--- config.mk ---
export PLATFORM = asap7
export DESIGN_NAME = shared_net_arbiter
export DESIGN_NICKNAME = d
export VERILOG_FILES = /design/src/rtl/shared_net_arbiter_pkg.sv /design/src/rtl/shared_net_arbiter_rr_pick.sv /design/src/rtl/shared_net_arbiter.sv
export SDC_FILE = /design/constraint.sdc
export NUM_CORES = 1
export LEC_CHECK = 0
export BUFFER_PORTS_ARGS = -buffer_cell BUFx3_ASAP7_75t_R
export CORE_MARGIN = 1
export CORE_UTILIZATION = 40
export CORNER = WC
export CTS_CLUSTER_DIAMETER = 15
export DETAILED_ROUTE_END_ITERATION = 12
export SYNTH_ARGS = -nofsm -noshare
export SYNTH_HDL_FRONTEND = slang
export SYNTH_SLANG_ARGS = --single-unit
export TNS_END_PERCENT = 100
--- constraint.sdc ---
# times in ps, capacitances in fF
create_clock -name clk -period 390 [get_ports clk]
set_clock_uncertainty 20 [all_clocks]
set_input_delay 0 -clock clk [delete_from_list [all_inputs] [get_ports clk]]
set_output_delay 0 -clock clk [all_outputs]
set_load 0.5 [all_outputs]
--- src/rtl/shared_net_arbiter_pkg.sv ---
// Shared types and helpers for the shared-net arbiter.
// Optional bus turnaround is enabled by defining ARB_TURNAROUND_EN.
package shared_net_arb_pkg;

  localparam int N_REQ_DEFAULT    = 2;
  localparam int MAX_HOLD_DEFAULT = 8;
  localparam int N_REQ_MAX        = 8;

  typedef enum logic [1:0] {
    IDLE = 2'd0,
    OWN  = 2'd1,
    TURN = 2'd2
  } arb_state_t;

  // Returns {found, index[2:0]} of the first set bit at or after ptr,
  // wrapping modulo n. Only the low n bits of req are considered.
  function automatic logic [3:0] rr_first(input logic [N_REQ_MAX-1:0] req,
                                          input logic [2:0]           ptr,
                                          input int                   n);
    logic [3:0] res;
    int         idx;
    res = '0;
    for (int k = 0; k < N_REQ_MAX; k++) begin
      if (k < n && !res[3]) begin
        idx = int'(ptr) + k;
        if (idx >= n) idx = idx - n;
        if (req[idx[2:0]]) begin
          res[3]   = 1'b1;
          res[2:0] = idx[2:0];
        end
      end
    end
    return res;
  endfunction

endpackage

--- src/rtl/shared_net_arbiter_rr_pick.sv ---
// Combinational round-robin picker: first requester at or after ptr.
// Used by shared_net_arbiter (build option ARB_TURNAROUND_EN has no effect here).
module rr_pick
  import shared_net_arb_pkg::*;
#(
  parameter  int N_REQ = N_REQ_DEFAULT,
  localparam int ID_W  = (N_REQ > 1) ? $clog2(N_REQ) : 1
) (
  input  logic [N_REQ-1:0] req,
  input  logic [ID_W-1:0]  ptr,
  output logic [ID_W-1:0]  winner,
  output logic             found
);

  logic [3:0] pick;

  assign pick   = rr_first(N_REQ_MAX'(req), 3'(ptr), N_REQ);
  assign winner = pick[ID_W-1:0];
  assign found  = pick[3];

endmodule

--- src/rtl/shared_net_arbiter.sv ---
// Round-robin owner arbiter for one shared net with bounded hold time.
// Define ARB_TURNAROUND_EN to insert a bus-idle TURN cycle between owners.
module shared_net_arbiter
  import shared_net_arb_pkg::*;
#(
  parameter  int N_REQ    = N_REQ_DEFAULT,
  parameter  int MAX_HOLD = MAX_HOLD_DEFAULT,
  localparam int ID_W     = (N_REQ > 1) ? $clog2(N_REQ) : 1,
  localparam int HOLD_W   = (MAX_HOLD > 1) ? $clog2(MAX_HOLD) : 1
) (
  input  logic             clk,
  input  logic             rst,
  input  logic [N_REQ-1:0] req,
  output logic [N_REQ-1:0] grant,
  output logic [N_REQ-1:0] oe,
  output logic [ID_W-1:0]  owner_id,
  output logic             busy
);

  arb_state_t        state_q, state_d;
  logic [N_REQ-1:0]  grant_q, grant_d;
  logic [N_REQ-1:0]  oe_q, oe_d;
  logic [ID_W-1:0]   owner_id_q, owner_id_d;
  logic [ID_W-1:0]   rr_ptr_q, rr_ptr_d;
  logic [HOLD_W-1:0] hold_cnt_q, hold_cnt_d;

  logic [N_REQ-1:0]  pick_req;
  logic [ID_W-1:0]   pick_ptr;
  logic [ID_W-1:0]   pick_winner;
  logic              pick_found;
  logic [N_REQ-1:0]  win_onehot;
  logic [ID_W-1:0]   next_ptr;
  logic              owner_req;
  logic              competitor;
  logic              hold_limit;

  // While owning, the picker looks past the owner starting at owner+1 so a
  // handoff can be decided in the release cycle itself.
  always_comb begin
    owner_req  = |(req & grant_q);
    competitor = |(req & ~grant_q);
    hold_limit = (hold_cnt_q == HOLD_W'(MAX_HOLD - 1));
    next_ptr   = (owner_id_q == ID_W'(N_REQ - 1)) ? '0 : owner_id_q + ID_W'(1);
    if (state_q == OWN) begin
      pick_req = req & ~grant_q;
      pick_ptr = next_ptr;
    end else begin
      pick_req = req;
      pick_ptr = rr_ptr_q;
    end
    for (int i = 0; i < N_REQ; i++) begin
      win_onehot[i] = (pick_winner == ID_W'(i));
    end
  end

  rr_pick #(.N_REQ(N_REQ)) u_rr_pick (
    .req    (pick_req),
    .ptr    (pick_ptr),
    .winner (pick_winner),
    .found  (pick_found)
  );

  always_comb begin
    // NOTE: every next-state signal takes its current value first so no path
    // through the case leaves it unassigned and infers a latch.
    state_d    = state_q;
    grant_d    = grant_q;
    oe_d       = oe_q;
    owner_id_d = owner_id_q;
    rr_ptr_d   = rr_ptr_q;
    hold_cnt_d = hold_cnt_q;

    case (state_q)
      IDLE: begin
        if (pick_found) begin
          state_d    = OWN;
          grant_d    = win_onehot;
          oe_d       = win_onehot;
          owner_id_d = pick_winner;
          hold_cnt_d = '0;
        end
      end

      OWN: begin
        if (owner_req && !(hold_limit && competitor)) begin
          if (!competitor)     hold_cnt_d = '0;
          else if (!hold_limit) hold_cnt_d = hold_cnt_q + HOLD_W'(1);
        end else begin
          rr_ptr_d = next_ptr;
`ifdef ARB_TURNAROUND_EN
          state_d = TURN;
          grant_d = '0;
          oe_d    = '0;
`else
          if (pick_found) begin
            state_d    = OWN;
            grant_d    = win_onehot;
            oe_d       = win_onehot;
            owner_id_d = pick_winner;
            hold_cnt_d = '0;
          end else begin
            state_d = IDLE;
            grant_d = '0;
            oe_d    = '0;
          end
`endif
        end
      end

`ifdef ARB_TURNAROUND_EN
      TURN: begin
        state_d = IDLE;
        grant_d = '0;
        oe_d    = '0;
      end
`endif

      default: begin
        state_d = IDLE;
        grant_d = '0;
        oe_d    = '0;
      end
    endcase
  end

  // NOTE: all state updates use non-blocking assignment so every flop samples
  // the pre-edge values regardless of statement order.
  always_ff @(posedge clk) begin
    if (rst) begin
      state_q    <= IDLE;
      grant_q    <= '0;
      oe_q       <= '0;
      owner_id_q <= '0;
      rr_ptr_q   <= '0;
      hold_cnt_q <= '0;
    end else begin
      state_q    <= state_d;
      grant_q    <= grant_d;
      oe_q       <= oe_d;
      owner_id_q <= owner_id_d;
      rr_ptr_q   <= rr_ptr_d;
      hold_cnt_q <= hold_cnt_d;
    end
  end

  assign grant    = grant_q;
  assign oe       = oe_q;
  assign owner_id = owner_id_q;
  assign busy     = |grant_q;

  a_grant_onehot0 : assert property (@(posedge clk) $onehot0(grant_q));
  a_oe_subset     : assert property (@(posedge clk) (oe_q & ~grant_q) == '0);

endmodule
==> parameters.txt, run 1 <==
Parameter                              Value

Run status
  Run status ... finished clean

Placed design
  Pre-CTS worst setup slack ... 9.81 ps
  Placer Congestion ... 0.458
  Placed instance count ... 107
  Sum of net half-perimeters after detailed placement ... 111 µm
  IO Port Bufs ... 9

Timing
  Unrepaired setup endpoints after global routing ... no
  Final worst-path setup slack ... 14.6 ps
  Max transition margin ... 0.757
  Actual slew at the worst max-slew pin ... 77.8 ps
  Final Slew Violations ... 0
  Peak Freq ... 2660 MHz
  Sum Neg Setup Slack ... 0 ps
  Setup-violating endpoint count in the final report ... 0
  Endpoints failing hold ... 0
  Fin crit period ... 375 ps
  Final period utilization ... 0.963

Detailed routing
  Number of detailed-route iterations in the first pass ... 2
  Wire length reported by the detailed router ... 138 µm
  Number of nets still failing antenna checks after routing ... 0
  Violation count after the first detailed-route iteration ... 5
  Number of vias after detailed routing ... 612
  Drt wl/cell ... 1.21 µm
  Number of DRC violations after detailed routing ... 0
  Vias per cell ... 5.37

Cells and area
  Commonest non-fill, non-tap cell in the layout ... BUFx2_ASAP7_75t_R
  Layout-stage area growth over the synthesis result ... 18.6%
  Leading cell types in the layout, fill and taps excluded ... 11 x BUFx2_ASAP7_75t_R, 10 x BUFx3_ASAP7_75t_R, 8 x DFFHQNx1_ASAP7_75t_R
  Finished Layout Cells ... 114
  Share of layout cells above drive strength 1 ... 0.439
  Post-layout nets ... 88
  Ant. Diodes ... 0

Synthesis
  Post-synthesis instance total ... 71
  Library cells used by synthesis ... 27
  Main area contributors after synthesis ... DFFHQNx1_ASAP7_75t_R 27%, OAI21x1_ASAP7_75t_R 6.8%, NAND2x1_ASAP7_75t_R 6.1%, NOR2x1_ASAP7_75t_R 6.1%, OA211x2_ASAP7_75t_R 5.4%
  Sequential element share of the synthesized area ... 0.270
  Post-synthesis sequential element count ... 8
  Share of flip-flops with an asynchronous set or reset after synthesis ... 0
  Cell taking the most area after synthesis ... DFFHQNx1_ASAP7_75t_R
  Post-synthesis instance area ... 8.63 µm²
  Synthesized Nets ... 75
  Syn. warnings ... 1
  Syn_area_per_cell ... 0.122 µm²
  Most used DFF post-synth ... DFFHQNx1_ASAP7_75t_R
  Top-area cell type share of the netlist area ... 0.270

Clocking
  Total clock sinks ... 8
  Clock slew at reported path FFs ... 22 ps
  Total clock buffers created by CTS ... 3
  Post CTS Setup Buffer Count ... 0
  Depth of the CTS H-tree ... 1
  Clock network latency to the later pin of the worst-skew pair ... 55 ps
  Clock tree root buffer cell ... BUFx2_ASAP7_75t_R
  Largest buffer count on any clock path ... 2
  Clock tree from TritonCTS ... built
  CTS Hold Buffers Added ... 4
  Count of instances resized after the clock tree is built ... 0

Worst hold path
  Instance count along the most critical hold path ... 4
  Worst min-delay path class ... in2reg

Die
  Starting Density ... 0.435
  Die Ht ... 6.65 µm
  Chip Width ... 6.65 µm
  Area of the core ... 19.8 µm²
  # IOs ... 10
  Cell Rows ... 16
  Area enclosed by the die boundary ... 44.2 µm²

Setup path
  Cell depth of the worst flop-to-flop path ... 5
  Arrival time worst endpoint ... 393 ps
  Critical path required time ... 408 ps
  Setup Crit Path Kind ... reg2reg
  Category of the worst setup path capture point ... flip-flop
  Kind of launch point of the worst setup path ... flip-flop
  Crit Path Max Fanout ... 4
  R2r setup slk ... 15 ps

GRT
  All-layer global routing usage ... 0.0437
  Maximum number of pins on one net before global-route repair ... 13
  Total gr overflow ... 0
  Vias in the first global route ... 593
  Global-route wire length before repair ... 237 µm

Pwr
  Power after layout ... 50.7 µW
  Ratio of total power to cell area ... 4950 nW/µm²
  Static leakage ... 0.111 µW
  Peak supply drop ... 1590 µV

Job
  Max-Cap Viols ... 0
## through the flow
stage          cell area [µm²]   util  hold slack (ps)
2_1_floorplan             8.63      -           -0.396
3_3_place_gp              9.72  0.490             33.5
3_5_place_dp              9.72  0.490             33.0
4_1_cts                   10.2  0.516             5.72
5_1_grt                   10.2  0.516             7.08
6_report                  10.2  0.516             7.61
## registers in the layout (all words and copies together), names as in the netlist
register and cells:
owner_id 1, rr_ptr_q 1, state_q 1, hold_cnt_q 3, oe 2
## cells by family after synthesis
kind of cell	share of synthesized area
AO/OA/AOI/OAI	0.297
XOR/XNOR	0.0203
flip-flops	0.270
buffers and inverters	0.155
AND/OR/NAND/NOR	0.257
## worst paths after layout
| path | startpoint | to |
|---|---|---|
| setup / recovery | oe[1]$_SDFFE_PP0P_ | hold_cnt_q[1]$_SDFF_PP0_ |
| hold / removal | rst | hold_cnt_q[0]$_SDFF_PP0_ |
| setup reg to reg | oe[1]$_SDFFE_PP0P_ | hold_cnt_q[1]$_SDFF_PP0_ |
| hold reg to reg | hold_cnt_q[2]$_SDFF_PP0_ | hold_cnt_q[2]$_SDFF_PP0_ |
## synth_stat cells (all sizes together) (2+ instances only)
library cell / n
OR3: 4
NAND2: 6
OR2: 3
OAI21: 5
AND3: 2
AOI21: 2
OA211: 4
OA21: 2
DFFHQN: 8
AO21: 4
BUF: 10
NOR2: 6
INV: 7
## per-layer routing
metal	track usage	wire (µm)	up-vias
M1	-	-	257
M2	0.0919	59	326
M3	0.0758	60	18
M4	0.0284	10	11
M5	0.0211	8	0
M6	0	0	0
M7	0	0	-
## where the power goes
part / internal [µW] / switching (µW) / total, µW / leakage [µW]
clock: 6.11 / 6.16 / 12.3 / 0.00283
sequential: 20.8 / 1.16 / 22.0 / 0.0217
combinational: 8.58 / 7.77 / 16.4 / 0.0865
total: 35.5 / 15.1 / 50.7 / 0.111
## area by class of cell
class | count | area (µm²)
clock buffer | 3 | 0.219
fill | 119 | 9.59
inverter | 7 | 0.335
multi-input combinational | 46 | 4.96
sequential | 8 | 2.33
tap | 32 | 0.933
timing repair buffer | 18 | 1.46
## worst max-delay path: stages (launching register included)
cell and delay, ps:
DFFHQNx1_ASAP7_75t_R 105, XNOR2x1_ASAP7_75t_R 43, OR5x1_ASAP7_75t_R 95, OR2x2_ASAP7_75t_R 52, AOI21x1_ASAP7_75t_R 17, AO21x2_ASAP7_75t_R 26
Power figures use the tool's default switching activity.
==> run 2: changes to the inputs <==
--- a/config.mk
+++ b/config.mk
@@ -11,6 +11,7 @@
 export CORNER = WC
 export CTS_CLUSTER_DIAMETER = 15
 export DETAILED_ROUTE_END_ITERATION = 12
+export GPL_TIMING_DRIVEN = 0
 export SYNTH_ARGS = -nofsm -noshare
 export SYNTH_HDL_FRONTEND = slang
 export SYNTH_SLANG_ARGS = --single-unit
==> constraint.sdc (replaced) <==
# times in ps, capacitances in fF
create_clock -name clk -period 460 [get_ports clk]
set_clock_uncertainty 20 [all_clocks]
set_input_delay 0 -clock clk [delete_from_list [all_inputs] [get_ports clk]]
set_output_delay 0 -clock clk [all_outputs]
set_load 0.5 [all_outputs]
==> parameters.txt, run 2 (same netlist as run 1, synthesis figures left out) <==
Parameter                              Value

Run status
  Run status ... finished clean

Die
  Die Ht ... 6.65 µm (unchanged)
  Starting Density ... 0.435 (unchanged)
  Cell Rows ... 16 (unchanged)
  # IOs ... 10 (unchanged)
  Area enclosed by the die boundary ... 44.2 µm² (unchanged)
  Chip Width ... 6.65 µm (unchanged)
  Area of the core ... 19.8 µm² (unchanged)

Cells and area
  Leading cell types in the layout, fill and taps excluded ... 11 x BUFx2_ASAP7_75t_R, 10 x BUFx3_ASAP7_75t_R, 8 x DFFHQNx1_ASAP7_75t_R
  Commonest non-fill, non-tap cell in the layout ... BUFx2_ASAP7_75t_R
  Share of layout cells above drive strength 1 ... 0.465 (+0.0261)
  Post-layout nets ... 92 (+4.5%)
  Layout-stage area growth over the synthesis result ... 24.7%
  Max reg flops ... 3 (unchanged)
  Ant. Diodes ... 0 (unchanged)
  Reg with most FFs ... hold_cnt_q

Timing
  Final period utilization ... 0.837 (-0.126)
  WHS ... 7.42 ps (-0.184 ps)
  Sum Neg Setup Slack ... 0 ps (unchanged)
  Endpoints failing hold ... 0 (unchanged)
  Peak Freq ... 2600 MHz (-2.4%)
  Actual slew at the worst max-slew pin ... 82.1 ps (+4.24 ps)
  Unrepaired setup endpoints after global routing ... no
  Setup-violating endpoint count in the final report ... 0 (unchanged)
  Fin crit period ... 385 ps (+9.40 ps)
  Final Slew Violations ... 0 (unchanged)
  Max transition margin ... 0.743 (-0.0132)

Detailed routing
  Drt wl/cell ... 1.15 µm (-4.8%)
  Number of DRC violations after detailed routing ... 0 (unchanged)
  Number of vias after detailed routing ... 639 (+4.4%)
  Violation count after the first detailed-route iteration ... 17 (+12)
  Vias per cell ... 5.42 (+0.87%)
  Number of detailed-route iterations in the first pass ... 2 (unchanged)
  Wire length reported by the detailed router ... 136 µm (-1.4%)
  Number of nets still failing antenna checks after routing ... 0 (unchanged)

Setup path
  Cells along the critical path ... BUFx6f > XNOR2x1 > OR5x1 > OR2x2 > AOI21x1 > AO21x2
  Category of the worst setup path capture point ... flip-flop
  Setup Crit Path Kind ... reg2reg
  Arrival time worst endpoint ... 401 ps (+8 ps)
  Max incr delay on CP ... 94 ps (-11 ps)
  Critical path required time ... 477 ps (+69 ps)
  Count of buffer and inverter cells on the critical path ... 1 (+1)
  Cell type group with the largest total delay on the critical path ... simple AND/OR/NAND/NOR gates
  Max stage delay cell, worst path ... OR5x1_ASAP7_75t_R
  Crit Path Max Fanout ... 6 (+2)
  Kind of launch point of the worst setup path ... flip-flop

Clocking
  Total clock buffers created by CTS ... 3 (unchanged)
  Depth of the CTS H-tree ... 1 (unchanged)
  Count of instances resized after the clock tree is built ... 0 (unchanged)
  Clock tree root buffer cell ... BUFx2_ASAP7_75t_R
  Clock tree from TritonCTS ... built
  Post CTS Setup Buffer Count ... 0 (unchanged)
  Largest buffer count on any clock path ... 2 (unchanged)
  Clock network latency to the later pin of the worst-skew pair ... 55 ps (about the same)
  Clock slew at reported path FFs ... 25 ps (+3 ps)
  Total clock sinks ... 8 (unchanged)
  CTS Hold Buffers Added ... 5 (+1)

GRT
  All-layer global routing usage ... 0.0445 (+0.000726)
  Maximum number of pins on one net before global-route repair ... 11 (-2)
  Global-route wire length before repair ... 241 µm (+1.7%)
  Vias in the first global route ... 593 (unchanged)
  Total gr overflow ... 0 (unchanged)

Placed design
  Placer Congestion ... 0.488 (+6.6%)
  IO Port Bufs ... 7 (-2)
  Sum of net half-perimeters after detailed placement ... 104 µm (-6.3%)

Pwr
  Peak supply drop ... 1390 µV (-13%)
  Static leakage ... 0.123 µW (+11%)
  Ratio of total power to cell area ... 4190 nW/µm² (-15%)

Worst hold path
  Worst min-delay path class ... in2reg

Job
  Max-Cap Viols ... 0 (unchanged)
==> run 2: changes by cell type in the layout (fill, tap and decap cells not counted), sizes merged <==
cell | previous run | this run
BUF | 21 | 25
==> run 2: final cells by class <==
type	instances	area [µm²]
flip-flops and latches	8	2.33
well taps	32	0.933
repair buffers	12	0.977
multi-input cells	46	4.96
plain buffers	10	1.01
fillers	122	9.07
clock buffers	3	0.219
inverters	7	0.335
==> run 2: report_power, final <==
part / switching [µW] / internal [µW]
Clock: 5.39 / 5.18
Combinational: 7.25 / 8.81
Sequential: 0.666 / 17.6
Total: 13.3 / 31.6
==> run 2: tightest hold or removal path: stages <==
cell	delay, ps
BUFx2_ASAP7_75t_R	19
BUFx3_ASAP7_75t_R	26
OR3x1_ASAP7_75t_R	38
OAI21x1_ASAP7_75t_R	18
==> run 2: final timing paths <==
check / start / to / slack (ps) / cells past startpoint
worst min register to register: hold_cnt_q[2]$_SDFF_PP0_ / hold_cnt_q[2]$_SDFF_PP0_ / 69 / 1
worst max-delay path: oe[1]$_SDFFE_PP0P_ / hold_cnt_q[1]$_SDFF_PP0_ / 75 / 6
worst max register to register: oe[1]$_SDFFE_PP0P_ / hold_cnt_q[1]$_SDFF_PP0_ / 75 / 6
worst min-delay path: rst / hold_cnt_q[0]$_SDFF_PP0_ / 7 / 4
==> run 2: layer usage <==
| layer | GRT usage | wire length [µm] | up-vias |
|---|---|---|---|
| M1 | - | - | 265 |
| M2 | 0.0871 | 52 | 340 |
| M4 | 0.0265 | 10 | 9 |
| M6 | 0 | 0 | 0 |
| M5 | 0.0201 | 6 | 0 |
| M7 | 0 | 0 | - |
| M3 | 0.0854 | 66 | 25 |
==> run 2: per-stage QoR <==
step / total power [µW] / instance area [µm²] / utilization / std cells / worst slack [ps]
CTS: 45.6 / 10.8 / 0.543 / 118 / 76.0
global route: 46.9 / 10.8 / 0.543 / 118 / 62.8
detailed placement: 34.5 / 10.2 / 0.513 / 110 / 76.8
floorplan: 31.1 / 8.63 / - / 71 / 86.5
finish: 45.0 / 10.8 / 0.543 / 118 / 75.2
global placement: 34.4 / 10.2 / 0.513 / 110 / 75.6
==> run 3: changes to the inputs <==
==> constraint.sdc (replaced) <==
# times in ps, capacitances in fF
create_clock -name clk -period 390 [get_ports clk]
set_clock_uncertainty 20 [all_clocks]
set_input_delay 0 -clock clk [delete_from_list [all_inputs] [get_ports clk]]
set_output_delay 0 -clock clk [all_outputs]
set_load 0.5 [all_outputs]
==> parameters.txt, run 3 (same netlist as run 1, synthesis figures left out) <==
Parameter                              Value

Timing
  Peak Freq ... 2640 MHz (+1.7%)
  Endpoints failing hold ... 0 (unchanged)
  Final period utilization ... 0.970 (+0.134)
  Fin crit period ... 378 ps (-6.34 ps)
  Max transition margin ... 0.742 (-0.00133)
  Setup-violating endpoint count in the final report ... 0 (unchanged)
  WHS ... 7.84 ps (+0.412 ps)
  Final Slew Violations ... 0 (unchanged)
  Actual slew at the worst max-slew pin ... 82.5 ps (+0.426 ps)
  Sum Neg Setup Slack ... 0 ps (unchanged)
  Unrepaired setup endpoints after global routing ... no

Detailed routing
  Number of nets still failing antenna checks after routing ... 0 (unchanged)
  Number of vias after detailed routing ... 644 (+0.78%)
  Number of detailed-route iterations in the first pass ... 2 (unchanged)
  Drt wl/cell ... 1.16 µm (+0.74%)
  Vias per cell ... 5.46 (+0.78%)
  Violation count after the first detailed-route iteration ... 17 (unchanged)
  Wire length reported by the detailed router ... 137 µm (+0.74%)
  Number of DRC violations after detailed routing ... 0 (unchanged)

Pwr
  Peak supply drop ... 1630 µV (+18%)
  Sequential group share of total power ... 0.407 (about the same)
  Power after layout ... 53.0 µW (+18%)
  Relative contribution of combinational cells to total power ... 0.359 (about the same)
  Static leakage ... 0.123 µW (about the same)
  Total internal power ... 37.3 µW (+18%)
  Switching power ... 15.6 µW (+18%)
  Net switching share of the total power ... 0.295 (-0.000469)
  Clock Power Share ... 0.234 (about the same)
  Ratio of total power to cell area ... 4930 nW/µm² (+18%)

GRT
  Vias in the first global route ... 593 (unchanged)
  All-layer global routing usage ... 0.0445 (unchanged)
  Maximum number of pins on one net before global-route repair ... 11 (unchanged)
  Global-route wire length before repair ... 241 µm (unchanged)
  Total gr overflow ... 0 (unchanged)

Cells and area
  Leading cell types in the layout, fill and taps excluded ... 11 x BUFx2_ASAP7_75t_R, 10 x BUFx3_ASAP7_75t_R, 8 x DFFHQNx1_ASAP7_75t_R
  Post-Route Utilization ... 0.543 (unchanged)
  Post-layout nets ... 92 (unchanged)
  Commonest non-fill, non-tap cell in the layout ... BUFx2_ASAP7_75t_R
  Max reg flops ... 3 (unchanged)
  Reg with most FFs ... hold_cnt_q
  Layout-stage area growth over the synthesis result ... 24.7% (unchanged)
  Share of layout cells above drive strength 1 ... 0.465 (unchanged)
  Number of fill cells ... 122 (unchanged)
  Ant. Diodes ... 0 (unchanged)

Setup path
  Arrival time worst endpoint ... 395 ps (-6 ps)
  Critical path required time ... 407 ps (-70 ps)
  Crit Path Max Fanout ... 6 (unchanged)
  Kind of launch point of the worst setup path ... flip-flop
  Setup Crit Path Kind ... reg2reg
  Category of the worst setup path capture point ... flip-flop

Clocking
  Total clock sinks ... 8 (unchanged)
  Clock tree from TritonCTS ... built
  Clock tree root buffer cell ... BUFx2_ASAP7_75t_R
  Total clock buffers created by CTS ... 3 (unchanged)
  Depth of the CTS H-tree ... 1 (unchanged)
  Clock slew at reported path FFs ... 25 ps (about the same)
  Clock network latency to the later pin of the worst-skew pair ... 55 ps (about the same)
  Count of instances resized after the clock tree is built ... 0 (unchanged)
  Largest buffer count on any clock path ... 2 (unchanged)

Die
  Starting Density ... 0.435 (unchanged)
  Cell Rows ... 16 (unchanged)
  Area enclosed by the die boundary ... 44.2 µm² (unchanged)
  Chip Width ... 6.65 µm (unchanged)
  Die Ht ... 6.65 µm (unchanged)
  # IOs ... 10 (unchanged)
  Area of the core ... 19.8 µm² (unchanged)

Job
  Max-Cap Viols ... 0 (unchanged)

Placed design
  Placer Congestion ... 0.488 (unchanged)
  IO Port Bufs ... 7 (unchanged)
  Sum of net half-perimeters after detailed placement ... 104 µm (unchanged)

Worst hold path
  Worst min-delay path class ... in2reg

Run status
  Run status ... finished clean
run 3: cell counts in the layout (fill, tap and decap cells not counted):
Identical to the previous run, type by type.
run 3: through the flow:
| stage | cells | instance area, µm² | setup slack, ps |
|---|---|---|---|
| floorplan | 71 | 8.63 | 16.5 |
| global placement | 110 | 10.2 | 5.62 |
| detailed placement | 110 | 10.2 | 6.81 |
| CTS | 118 | 10.8 | 5.97 |
| global route | 118 | 10.8 | 0.424 |
| finish | 118 | 10.8 | 11.5 |
run 3: worst max-delay path: stages, from the launching register on:
cell and delay [ps]:
DFFHQNx1_ASAP7_75t_R 82, BUFx6f_ASAP7_75t_R 39, XNOR2x1_ASAP7_75t_R 31, OR5x1_ASAP7_75t_R 87, OR2x2_ASAP7_75t_R 53, AOI21x1_ASAP7_75t_R 18, AO21x2_ASAP7_75t_R 29
run 3: layout make-up:
class | count | area [µm²] | share of cell area
repair buffers | 12 | 0.977 | 0.0908
well taps | 32 | 0.933 | 0.0867
multi-input cells | 46 | 4.96 | 0.461
flip-flops and latches | 8 | 2.33 | 0.217
inverters | 7 | 0.335 | 0.0312
clock buffers | 3 | 0.219 | 0.0203
plain buffers | 10 | 1.01 | 0.0935
run 3: final timing paths:
| check | startpoint | to | slack, ps | cells past startpoint |
|---|---|---|---|---|
| max | oe[1]$_SDFFE_PP0P_ | hold_cnt_q[1]$_SDFF_PP0_ | 12 | 6 |
| min | rst | hold_cnt_q[0]$_SDFF_PP0_ | 8 | 4 |
| max reg2reg | oe[1]$_SDFFE_PP0P_ | hold_cnt_q[1]$_SDFF_PP0_ | 12 | 6 |
| min reg2reg | hold_cnt_q[2]$_SDFF_PP0_ | hold_cnt_q[2]$_SDFF_PP0_ | 69 | 1 |
run 3: repair_timing:
item,in CTS,in global routing
setup endpoints to repair,0,1
setup buffers,0,0
hold endpoints to repair,5,0
hold buffers,5,0
run 3: power by group through the flow:
stage / Clock [µW] / Combinational, µW / Sequential (µW)
after global placement: 0 / 18.4 / 22.2
final: 12.4 / 19.0 / 21.6
after CTS: 13.0 / 19.2 / 21.6
after detailed placement: 0 / 18.5 / 22.2
after floorplan: 0 / 14.6 / 22.1
after global routing: 13.6 / 20.1 / 21.6
run 3: metal layers:
layer,vias up,wire length (µm),track usage,part of all wire
M1,265,-,-,-
M5,0,6,0.0201,0.044
M7,-,0,0,0
M6,0,0,0,0
M4,9,12,0.0265,0.088
M3,26,66,0.0854,0.48
M2,344,52,0.0871,0.38
